===== src/rtl/oled_spi_sink.sv =====
// oled_spi_sink: SSD1331-style OLED SPI receiver that assembles bytes, parses
// window commands and turns RGB565 pixel data into framebuffer write strobes.
//   clk, reset(async, active-low)   system clock / reset
//   sck, mosi, cs, dc               SPI mode-0 bus from the master (async to clk)
//   byte_valid, byte_data, byte_is_cmd  one-cycle strobe per received byte
//   wr_en, wr_addr, wr_data         one-cycle pixel write (row*COLS+col, RGB565)
//   frame_done                      strobe with the write of the window's last pixel
//   cmd_busy                        high while command arguments are still expected
module oled_spi_sink #(
   parameter int COLS        = 96,
   parameter int ROWS        = 64,
   parameter int SYNC_STAGES = 2
) (
   input  logic        clk,
   input  logic        reset,
   input  logic        sck,
   input  logic        mosi,
   input  logic        cs,
   input  logic        dc,
   output logic        byte_valid,
   output logic [7:0]  byte_data,
   output logic        byte_is_cmd,
   output logic        wr_en,
   output logic [12:0] wr_addr,
   output logic [15:0] wr_data,
   output logic        frame_done,
   output logic        cmd_busy
);
   localparam int CW = $clog2(COLS);
   localparam int RW = $clog2(ROWS);
   localparam logic [CW-1:0] COL_MAX = CW'(COLS - 1);
   localparam logic [RW-1:0] ROW_MAX = RW'(ROWS - 1);

   typedef enum logic [2:0] {IDLE, COL_A, COL_B, ROW_A, ROW_B, SKIP} state_t;
   state_t state, state_nx;

   logic [SYNC_STAGES-1:0] sck_q, mosi_q, cs_q, dc_q;
   logic          sck_d, sck_s, mosi_s, cs_s, dc_s, rise, cmd, pix, phase;
   logic [6:0]    shreg;
   logic [2:0]    bit_cnt;
   logic [3:0]    skip_cnt;
   logic [7:0]    hi;
   logic [CW-1:0] col_start, col_end, col_ptr, col_tmp, col_arg, col_endv;
   logic [RW-1:0] row_start, row_end, row_ptr, row_tmp, row_arg, row_endv;

   assign sck_s  = sck_q[SYNC_STAGES-1];
   assign mosi_s = mosi_q[SYNC_STAGES-1];
   assign cs_s   = cs_q[SYNC_STAGES-1];
   assign dc_s   = dc_q[SYNC_STAGES-1];
   assign rise   = sck_s & ~sck_d;
   assign cmd    = byte_valid & byte_is_cmd;
   assign pix    = byte_valid & ~byte_is_cmd;

   // Arguments are clamped to the panel, and an end below its start collapses
   // onto the start so the window is never empty.
   assign col_arg  = (byte_data > 8'(COLS - 1)) ? COL_MAX : byte_data[CW-1:0];
   assign row_arg  = (byte_data > 8'(ROWS - 1)) ? ROW_MAX : byte_data[RW-1:0];
   assign col_endv = (col_arg < col_tmp) ? col_tmp : col_arg;
   assign row_endv = (row_arg < row_tmp) ? row_tmp : row_arg;

   always_ff @(posedge clk or negedge reset) begin
      if (!reset) begin
         sck_q  <= '0;
         mosi_q <= '0;
         cs_q   <= '0;
         dc_q   <= '0;
         sck_d  <= 1'b0;
      end else begin
         sck_q  <= {sck_q[SYNC_STAGES-2:0], sck};
         mosi_q <= {mosi_q[SYNC_STAGES-2:0], mosi};
         cs_q   <= {cs_q[SYNC_STAGES-2:0], cs};
         dc_q   <= {dc_q[SYNC_STAGES-2:0], dc};
         sck_d  <= sck_s;
      end
   end

   // Deselect drops any partial byte; only whole bytes reach the parser.
   always_ff @(posedge clk or negedge reset) begin
      if (!reset) begin
         shreg       <= '0;
         bit_cnt     <= '0;
         byte_valid  <= 1'b0;
         byte_data   <= '0;
         byte_is_cmd <= 1'b0;
      end else begin
         byte_valid <= 1'b0;
         if (cs_s) begin
            bit_cnt <= '0;
         end else if (rise) begin
            shreg   <= {shreg[5:0], mosi_s};
            bit_cnt <= bit_cnt + 3'd1;
            if (bit_cnt == 3'd7) begin
               byte_valid  <= 1'b1;
               byte_data   <= {shreg, mosi_s};
               byte_is_cmd <= ~dc_s;
            end
         end
      end
   end

   always_ff @(posedge clk or negedge reset) begin
      if (!reset) state <= IDLE;
      else        state <= state_nx;
   end

   // A pixel byte arriving mid-command abandons the command.
   always_comb begin
      state_nx = state;
      cmd_busy = (state != IDLE);
      if (pix) begin
         state_nx = IDLE;
      end else if (cmd) begin
         case (state)
            IDLE:    state_nx = (byte_data == 8'h15) ? COL_A :
                                (byte_data == 8'h75) ? ROW_A :
                                (byte_data inside {8'h21, 8'h22, 8'h25, 8'h26}) ? SKIP : IDLE;
            COL_A:   state_nx = COL_B;
            ROW_A:   state_nx = ROW_B;
            SKIP:    state_nx = (skip_cnt == 4'd1) ? IDLE : SKIP;
            default: state_nx = IDLE;
         endcase
      end
   end

   // The window start is held in a scratch register until the end argument
   // arrives, so an aborted command leaves the live window untouched.
   always_ff @(posedge clk or negedge reset) begin
      if (!reset) begin
         skip_cnt   <= '0;
         col_tmp    <= '0;
         row_tmp    <= '0;
         col_start  <= '0;
         col_end    <= COL_MAX;
         col_ptr    <= '0;
         row_start  <= '0;
         row_end    <= ROW_MAX;
         row_ptr    <= '0;
         phase      <= 1'b0;
         hi         <= '0;
         wr_en      <= 1'b0;
         wr_addr    <= '0;
         wr_data    <= '0;
         frame_done <= 1'b0;
      end else begin
         wr_en      <= 1'b0;
         frame_done <= 1'b0;
         if (cmd) begin
            case (state)
               IDLE:  skip_cnt <= (byte_data == 8'h21) ? 4'd7 :
                                  (byte_data == 8'h22) ? 4'd10 :
                                  (byte_data == 8'h25) ? 4'd4 : 4'd1;
               COL_A: col_tmp <= col_arg;
               COL_B: begin
                  col_start <= col_tmp;
                  col_end   <= col_endv;
                  col_ptr   <= col_tmp;
                  phase     <= 1'b0;
               end
               ROW_A: row_tmp <= row_arg;
               ROW_B: begin
                  row_start <= row_tmp;
                  row_end   <= row_endv;
                  row_ptr   <= row_tmp;
                  phase     <= 1'b0;
               end
               SKIP:  skip_cnt <= skip_cnt - 4'd1;
               default: ;
            endcase
         end
         if (pix) begin
            if (!phase) begin
               hi    <= byte_data;
               phase <= 1'b1;
            end else begin
               phase      <= 1'b0;
               wr_en      <= 1'b1;
               wr_data    <= {hi, byte_data};
               wr_addr    <= 13'(row_ptr) * 13'(COLS) + 13'(col_ptr);
               frame_done <= (col_ptr == col_end) && (row_ptr == row_end);
               col_ptr    <= (col_ptr == col_end) ? col_start : col_ptr + 1'b1;
               if (col_ptr == col_end) row_ptr <= (row_ptr == row_end) ? row_start : row_ptr + 1'b1;
            end
         end
      end
   end
endmodule


===== config.mk =====
export PLATFORM = ihp-sg13g2
export DESIGN_NAME = oled_spi_sink
export DESIGN_NICKNAME = d
export VERILOG_FILES = /design/src/rtl/oled_spi_sink.sv
export SDC_FILE = /design/constraint.sdc
export NUM_CORES = 1
export LEC_CHECK = 0
export BUFFER_PORTS_ARGS = -buffer_cell sg13g2_buf_4
export CELL_PAD_IN_SITES_DETAIL_PLACEMENT = 0
export CELL_PAD_IN_SITES_GLOBAL_PLACEMENT = 2
export CORE_MARGIN = 24
export CORE_UTILIZATION = 40
export DETAILED_ROUTE_END_ITERATION = 16
export PLACE_DENSITY = 0.76
export SLEW_MARGIN = 20
export SYNTH_ARGS = -nofsm -noshare
export SYNTH_HDL_FRONTEND = slang
export SYNTH_SLANG_ARGS = --single-unit
export TNS_END_PERCENT = 20

===== constraint.sdc =====
create_clock -name clk -period 1.8 [get_ports clk]
set_input_delay 0.27 -clock clk [delete_from_list [all_inputs] [get_ports clk]]
set_output_delay 0.27 -clock clk [all_outputs]
set_load 0.05 [all_outputs]

==> flow_metrics.tcl, run 1 <==
set metrics [dict create \
    outcome "complete, but fails checks" \
    violations "max-fanout violations" \
    yosys_register_bits 128 \
    ys_warn_count 1 \
    synth_top_area_frac 0.551 \
    port_buffers 47 \
    fmax_mhz 657 \
    ys_top_cells_by_count "dfrbpq_1 (128), o21ai_1 (73), mux2_1 (60)" \
    slowest_stage "nor4_2" \
    power_frac_comb 0.013 \
    antenna_left 0 \
    startpoint "byte_valid$_DFF_PN0_" \
    synth_nets 628 \
    wl_metal2_um 10800 \
    grt_pass1_vias 4993 \
    place_area_um2 12200 \
    synthToLayoutAreaGrowth_pct 20.7 \
    required_ps 2040 \
    tightest_slew_ps 413 \
    fin_crit_sh 0.845 \
    hold_viol_final 0 \
    cp_data_arrival_time_ps 1760 \
    startpoint_type "register" \
    hold_depth 0 \
    wirelength_um 21300 \
    netSwitchingPower_uw 1120 \
    drc 0 \
    htree_levels 5 \
    clockPowerShare 0.474 \
    cts_num_sinks 128 \
    rows 43 \
    r2r_end "row_ptr[3]$_DFF_PN0_" \
    start_util 0.415 \
    drt-initial-drc-count 182 \
    hold_buffers 4 \
    grt_setup_unrepaired "false" \
    max-vdd-ir-drop_v 0.0166 \
    critical_path.cell_chain "nor2b_1, nand2_1, nor4_2, nor2_2, a22oi_1, o21ai_1" \
    cp_top_family "simple AND/OR/NAND/NOR gates" \
    antenna_found_initial 0 \
    wl_metal4_um 333 \
    core_area_um2 27400 \
    synth_area_um2 11400 \
    cap_violations 0 \
    vias_per_cell 6.33 \
    cp-end-kind "register" \
    clk_path_buf_depth 3 \
    cp_slowest_stage_delay_ps 390 \
    yosysSeqAreaShare 0.551 \
    min_period_ps 1520 \
    clock_latency_ps 360 \
    leakage_uw 0.950 \
    die-width_um 217 \
    worstSetupPathType "reg -> reg" \
    well_tap_count 0 \
    p_int_uw 6620 \
    cts-buffers-inserted 49 \
    hold_start "cs_q[0]$_DFF_PN0_" \
    cts_tree "done" \
    grt_remaining_overflow 0 \
    postCtsResizedCells 0 \
    r2r_cells 6 \
    fin_skew_ps 5.36 \
    synthFlopType "dfrbpq_1" \
    track_usage 0.0618 \
    drv_fanout 1 \
    drive_gt1_frac 0.140 \
    p_per_area_nw_per_um2 564 \
    slew_headroom 0.835 \
    wl_per_cell_um 28.7 \
    die_h_um 217 \
    yosysTopAreaCell "dfrbpq_1" \
    cp_max_fo 7 \
    worst_hold_path.endpoint "cs_q[1]$_DFF_PN0_" \
    r2r-start "byte_valid$_DFF_PN0_" \
    ios 48 \
    avgSynthCellArea_um2 18.3 \
    vias 4701 \
    hold_class "reg -> reg" \
    nets 751 \
    clk_pin_slew_ps 20 \
    cp_num_buf_inv 0 \
    grt_start_max_net_pins 17 \
    synthTopCellsByArea "dfrbpq_1 (55%), mux2_1 (9.6%), o21ai_1 (5.8%), nand2_1 (3.2%), xnor2_1 (3.1%)" \
    grt_first_pass_wirelength_um 34000 \
    diodes 0 \
    cts_root_buffer "buf_8" \
    gp_congestion 0.500 \
    cts_setup_buffers 0 \
    post-synth-top-count-cell "dfrbpq_1" \
    setup_viol 0 \
    ys_types 31 \
    rrSetupSlack_ps 280 \
    pwr-share-seq 0.513 \
    hpwl_um 15800 \
    final_max_slew_viol_count 0 \
    fin_setup_tns_ps 0 \
    design_area_um2 13700 \
    fp.dieArea_um2 46900 \
    switching_share 0.145 \
    drtPass1Iterations 4 \
    syn_inst 622 \
    wl_metal3_um 10200 \
]
## power by group through the flow
stage | combinational (µW) | sequential, µW | clock, µW
after detailed placement | 97.2 | 4010 | 0
after floorplan | 38.2 | 4000 | 0
after CTS | 103 | 3980 | 3700
after global placement | 94.4 | 4000 | 0
final | 102 | 3980 | 3670
after global routing | 111 | 3980 | 3860
## per-layer routing
metal,up-vias,share of wire,global-route usage
Metal5,-,0,0
Metal4,0,0.016,0.000924
Metal3,48,0.48,0.106
Metal1,2476,-,-
Metal2,2177,0.51,0.144
## how the worst max path moves through the flow
stage,cells past startpoint,endpoint
after CTS,6,row_ptr[5]$_DFF_PN0_
after floorplan,9,col_end[0]$_DFFE_PN1P_
after global placement,6,row_ptr[5]$_DFF_PN0_
after global routing,6,row_ptr[3]$_DFF_PN0_
final,6,row_ptr[3]$_DFF_PN0_
after detailed placement,6,row_ptr[5]$_DFF_PN0_
## worst register-to-register path, stage by stage, from the launching register on
cell	delay (ps)
dfrbpq_1	230
nor2b_1	150
nand2_1	310
nor4_2	390
nor2_2	140
a22oi_1	110
o21ai_1	60
## placed cells by master, fill, tap and decap left out, types with 3 or more instances in the layout
master,count
a21o_1,3
mux2_1,60
nor4_1,7
buf_8,33
nand4_1,5
xor2_1,16
inv_1,30
dfrbpq_1,128
or2_1,6
buf_1,69
nand3_1,14
dlygate4sd3_1,4
buf_2,3
o21ai_1,73
buf_4,47
nor2_1,40
a21oi_1,28
nand2b_1,13
a22oi_1,25
and2_1,4
nor2b_1,18
xnor2_1,24
buf_16,16
nand3b_1,3
nand2_1,50
nor3_1,8
a221oi_1,4
## through the flow
step	cells	setup WS [ps]	power, µW	util	hold slack (ps)
floorplan	622	442	4030	-	184
global placement	690	304	4100	0.444	188
detailed placement	690	252	4100	0.444	188
CTS	743	233	7780	0.501	186
global route	743	101	7950	0.501	189
finish	743	278	7750	0.501	193
## final cells by class
| class | instances | area [µm²] |
|---|---|---|
| Fill cell | 1524 | 13700 |
| Sequential cell | 128 | 6270 |
| Multi-Input combinational cell | 413 | 4520 |
| Clock buffer | 49 | 1500 |
| Timing Repair Buffer | 123 | 1280 |
| Inverter | 30 | 163 |
## sequential cells by signal, summed over array words and instances (netlist names), 4 cells and up
signal	count
row_tmp	6
row_ptr	6
wr_addr	13
hi	8
col_tmp	7
col_end	7
col_ptr	7
skip_cnt	4
byte_data	8
col_start	7
row_start	6
shreg	7
row_end	6
wr_data	16
## cells by family (layout without fill, tap and decap cells)
kind of cell	count (synthesis)	in the layout	synth area share
XOR/XNOR	40	40	0.0510
buffers and inverters	81	202	0.0518
multiplexers	60	60	0.0957
flip-flops	128	128	0.551
AO/OA/AOI/OAI	133	133	0.113
AND/OR/NAND/NOR	180	180	0.137
Note: power is estimated with default switching activity, not from simulation.
==> run 2: changes to the inputs <==
==> constraint.sdc (replaced) <==
create_clock -name clk -period 1.5 [get_ports clk]
set_input_delay 0.225 -clock clk [delete_from_list [all_inputs] [get_ports clk]]
set_output_delay 0.225 -clock clk [all_outputs]
set_load 0.05 [all_outputs]
==> run 2 against run 1 <==
The flow still finishes with violations (max-fanout violations). Die area stayed put. Utilization is 0.27 points higher. Critical path depth is 2 lower. Worst hold slack worse by 2.8 ps. Final cell count is 1.1% higher. Design area is 0.53% higher. Critical path type is now reg -> out. Largest cell class unchanged. Largest power group unchanged.
==> flow_metrics.tcl, run 2 (same netlist as run 1, synthesis figures left out) <==
set metrics [dict create \
    vias_per_cell 6.44 \
    slowest_stage "nor3_1" \
    crit_path_end "cmd_busy" \
    well_tap_count 0 \
    fillCellCount 1512 \
    ios 48 \
    fin_crit_sh 0.940 \
    htree_levels 5 \
    tightest_slew_ps 336 \
    instances_no_fill 751 \
    synthToLayoutAreaGrowth_pct 21.3 \
    fmax_mhz 709 \
    postCtsResizedCells 0 \
    drive_gt1_frac 0.149 \
    startpoint "state[0]$_DFFE_PN0P_" \
    drc 0 \
    grt_setup_unrepaired "false" \
    cts_root_buffer "buf_8" \
    rrSetupSlack_ps 100 \
    r2r_cells 7 \
    drt-initial-drc-count 211 \
    leakage_uw 0.951 \
    dp.cells 697 \
    slew_headroom 0.866 \
    cts_tree "done" \
    antenna_found_initial 0 \
    grt_first_pass_wirelength_um 34100 \
    r2r-start "col_ptr[1]$_DFF_PN0_" \
    cp_data_arrival_time_ps 1190 \
    startpoint_type "register" \
    port_buffers 47 \
    nets 759 \
    p_per_area_nw_per_um2 675 \
    clk_path_buf_depth 3 \
    worstSetupPathType "reg -> out" \
    clock_latency_ps 370 \
    required_ps 1270 \
    largest_register_ff_count 16 \
    start_util 0.415 \
    fin_setup_tns_ps 0 \
    grt_remaining_overflow 0 \
    drtPass1Iterations 4 \
    cts_num_sinks 128 \
    cp_slowest_stage_delay_ps 240 \
    die-width_um 217 \
    wl_per_cell_um 29.0 \
    vias 4838 \
    drv_fanout 1 \
    max-vdd-ir-drop_v 0.00963 \
    cp-end-kind "output pin" \
    clk_pin_slew_ps 30 \
    crit_cells 4 \
    core_area_um2 27400 \
    final_common_cell "dfrbpq_1" \
    wirelength_um 21800 \
    diodes 0 \
    p_total_uw 9310 \
    violations "max-fanout violations" \
    final_cell_mix "dfrbpq_1 (128), o21ai_1 (73), buf_1 (69), mux2_1 (60), nand2_1 (50)" \
    fin_skew_ps 7.93 \
    grt_pass1_vias 4991 \
    grt_start_max_net_pins 17 \
    antenna_left 0 \
    final_max_slew_viol_count 0 \
    gp_congestion 0.502 \
    rows 43 \
    top_register "wr_data" \
    reg_top3 "wr_data x16, wr_addr x13" \
    setup_viol 0 \
    cp_top_family "buffers and inverters" \
    postLayoutCoreUtil 0.504 \
    fp.dieArea_um2 46900 \
    critical_path.cell_chain "buf_1, nor3_1, inv_1, buf_4" \
    cap_violations 0 \
    cp_max_fo 5 \
    hold_viol_final 0 \
    min_period_ps 1410 \
    worst_slack_ps 89.5 \
    pre_cts_ws_ps 84.1 \
    cp_num_buf_inv 3 \
    hold_class "reg -> reg" \
    track_usage 0.0627 \
    r2r_end "col_ptr[0]$_DFF_PN0_" \
    hpwl_um 16300 \
    cts-buffers-inserted 49 \
    outcome "complete, but fails checks" \
    die_h_um 217 \
]
## run 2: how the worst min path moves through the flow
stage / from / end / depth (start not counted)
final: cs_q[0]$_DFF_PN0_ / cs_q[1]$_DFF_PN0_ / 0
after global routing: reset / sck_d$_DFF_PN0_ / 2
after CTS: reset / sck_d$_DFF_PN0_ / 2
after detailed placement: cs_q[0]$_DFF_PN0_ / cs_q[1]$_DFF_PN0_ / 0
after global placement: dc_q[0]$_DFF_PN0_ / dc_q[1]$_DFF_PN0_ / 0
after floorplan: cs_q[0]$_DFF_PN0_ / cs_q[1]$_DFF_PN0_ / 0
## run 2: area by class of cell
cell class	count	area [µm²]	share of cell area
repair buffers	131	1350	0.0977
inverters	30	163	0.0118
multi-input cells	413	4520	0.327
flip-flops and latches	128	6270	0.454
clock buffers	49	1500	0.109
## run 2: metrics by stage
| step | hold slack, ps | cell area [µm²] |
|---|---|---|
| finish | 190 | 13800 |
| global route | 190 | 13800 |
| CTS | 189 | 13800 |
| detailed placement | 184 | 12200 |
| global placement | 186 | 12200 |
| floorplan | 184 | 11400 |
## run 2: where the power goes
group          internal (µW)  total [µW]  switching [µW]
logic                   60.8         123            62.0
registers               4730        4770            38.1
clock network           3150        4420            1260
total                   7950        9310            1360
## run 2: repair_timing
item,CTS,global route
endpoints found under the setup margin,0,1
hold buffers,4,0
hold endpoints to repair,4,0
setup buffers,0,1
## run 2: per-layer routing
layer / vias to the layer above / wire length [µm] / GRT usage
Metal2: 2266 / 11000 / 0.147
Metal4: 0 / 431 / 0.00139
Metal1: 2492 / - / -
Metal3: 80 / 10400 / 0.107
Metal5: - / 0 / 0
==> run 3: changes to the inputs <==
--- a/config.mk
+++ b/config.mk
@@ -10,8 +10,9 @@
 export CELL_PAD_IN_SITES_GLOBAL_PLACEMENT = 2
 export CORE_MARGIN = 24
 export CORE_UTILIZATION = 40
+export CTS_BUF_LIST = sg13g2_buf_16
 export DETAILED_ROUTE_END_ITERATION = 16
-export PLACE_DENSITY = 0.76
+export PLACE_DENSITY = 0.77
 export SLEW_MARGIN = 20
 export SYNTH_ARGS = -nofsm -noshare
 export SYNTH_HDL_FRONTEND = slang
==> run 3 against run 2 <==
The run still ends with max-fanout violations unresolved. Design area grew 5.3%. Sequential power is essentially flat. Die area is the same. Clock skew grew 5.9 ps. Combinational power is essentially flat. Largest cell class unchanged. Highest routed layer unchanged.
==> flow_metrics.tcl, run 3 (same netlist as run 1, synthesis figures left out) <==
set metrics [dict create \
    hold_class "in -> reg" \
    cp-end-kind "register" \
    fillCellCount 1453 \
    drtPass1Iterations 4 \
    fmax_mhz 730 \
    final_common_cell "dfrbpq_1" \
    clk_pin_slew_ps 20 \
    tightest_slew_ps 351 \
    die-width_um 217 \
    cp_num_buf_inv 1 \
    cts_num_sinks 128 \
    slowest_stage "nor4_2" \
    fin_crit_sh 0.913 \
    reg_top3 "wr_data x16, wr_addr x13" \
    grt_remaining_overflow 0 \
    cap_violations 0 \
    fin_skew_ps 13.8 \
    wl_per_cell_um 28.8 \
    required_ps 1650 \
    hold_viol_final 0 \
    hpwl_um 16000 \
    grt_start_max_net_pins 17 \
    fp.dieArea_um2 46900 \
    vias 4705 \
    drive_gt1_frac 0.140 \
    cts_root_buffer "buf_16" \
    startpoint_type "register" \
    rows 43 \
    well_tap_count 0 \
    ios 48 \
    grt_first_pass_wirelength_um 34600 \
    setup_viol 0 \
    antenna_found_initial 0 \
    gp_congestion 0.504 \
    design_area_um2 14500 \
    drc 0 \
    drt-initial-drc-count 165 \
    p_per_area_nw_per_um2 768 \
    final_cell_mix "dfrbpq_1 (128), buf_1 (83), o21ai_1 (73), mux2_1 (60), nand2_1 (50)" \
    cp_slowest_stage_delay_ps 280 \
    violations "max-fanout violations" \
    diodes 0 \
    cts_tree "done" \
    grt_setup_unrepaired "false" \
    leakage_uw 0.926 \
    wirelength_um 21800 \
    critical_path.cell_chain "xor2_1, nand4_1, buf_1, nor4_2, nor2_2, a22oi_1, o21ai_1" \
    r2r_cells 7 \
    track_usage 0.0631 \
    final_max_slew_viol_count 0 \
    hold_ws_ps 33.7 \
    slew_headroom 0.860 \
    synthToLayoutAreaGrowth_pct 27.7 \
    clk_path_buf_depth 3 \
    crit_cells 7 \
    htree_levels 5 \
    top_register "wr_data" \
    cp_max_fo 5 \
    largest_register_ff_count 16 \
    nets 764 \
    drv_fanout 1 \
    start_util 0.415 \
    cp_top_family "simple AND/OR/NAND/NOR gates" \
    worstSetupPathType "reg -> reg" \
    grt_pass1_vias 5114 \
    antenna_left 0 \
    max-vdd-ir-drop_v 0.0138 \
    outcome "complete, but fails checks" \
    fin_setup_tns_ps 0 \
    hold_depth 1 \
    core_area_um2 27400 \
    place_area_um2 12300 \
    min_period_ps 1370 \
    clock_latency_ps 290 \
    port_buffers 47 \
    die_h_um 217 \
    rrSetupSlack_ps 130 \
    cp_data_arrival_time_ps 1520 \
    vias_per_cell 6.22 \
    cts-buffers-inserted 49 \
    p_total_uw 11200 \
]
run 3: cell types whose count changed in the layout (fill, tap and decap cells not counted), sizes merged:
| cell | change |
|---|---|
| dlygate4sd3 | -2 |
| buf | +7 |
run 3: repair_timing:
item,in CTS,in global routing
hold buffers,0,2
gates resized for setup,0,1
setup buffers,0,1
setup endpoints to repair,0,1
hold endpoints to repair,0,2
run 3: worst reg2reg max path: cells and delay by family (launching register included):
kind,cells,stage delay [ps]
AO/OA/AOI/OAI,2,170
AND/OR/NAND/NOR,3,580
XOR/XNOR,1,140
flip-flops,1,220
buffers and inverters,1,110
run 3: stage by stage:
step / util / setup slack [ps] / std cells
after floorplan: - / 142 / 622
after global placement: 0.448 / 137 / 704
after detailed placement: 0.448 / 121 / 704
after CTS: 0.529 / 94.9 / 753
after global routing: 0.531 / 28.7 / 756
final: 0.531 / 131 / 756
run 3: area by class of cell:
cell class	count	area, µm²	area share
clock buffers	49	2220	0.153
inverters	30	163	0.0112
flip-flops and latches	128	6270	0.432
multi-input cells	413	4520	0.311
repair buffers	136	1350	0.0932
run 3: worst paths after layout:
check	start	end
max in group asynchronous	reset	col_ptr[2]$_DFF_PN0_
worst max register to register	col_ptr[6]$_DFF_PN0_	row_ptr[2]$_DFF_PN0_
worst max-delay path	col_ptr[6]$_DFF_PN0_	row_ptr[2]$_DFF_PN0_
worst min-delay path	mosi	mosi_q[0]$_DFF_PN0_
worst min register to register	dc_q[0]$_DFF_PN0_	dc_q[1]$_DFF_PN0_
min in group asynchronous	reset	cs_q[0]$_DFF_PN0_
run 3: layer usage:
| metal | GRT usage | wire length (µm) |
|---|---|---|
| Metal5 | 0 | 0 |
| Metal3 | 0.110 | 10300 |
| Metal2 | 0.146 | 11300 |
| Metal4 | 0 | 146 |
run 3: report_power, final:
part           switching [µW]  internal, µW
clock network            1540          4720
logic                    65.3          58.5
registers                41.2          4740
total                    1650          9520
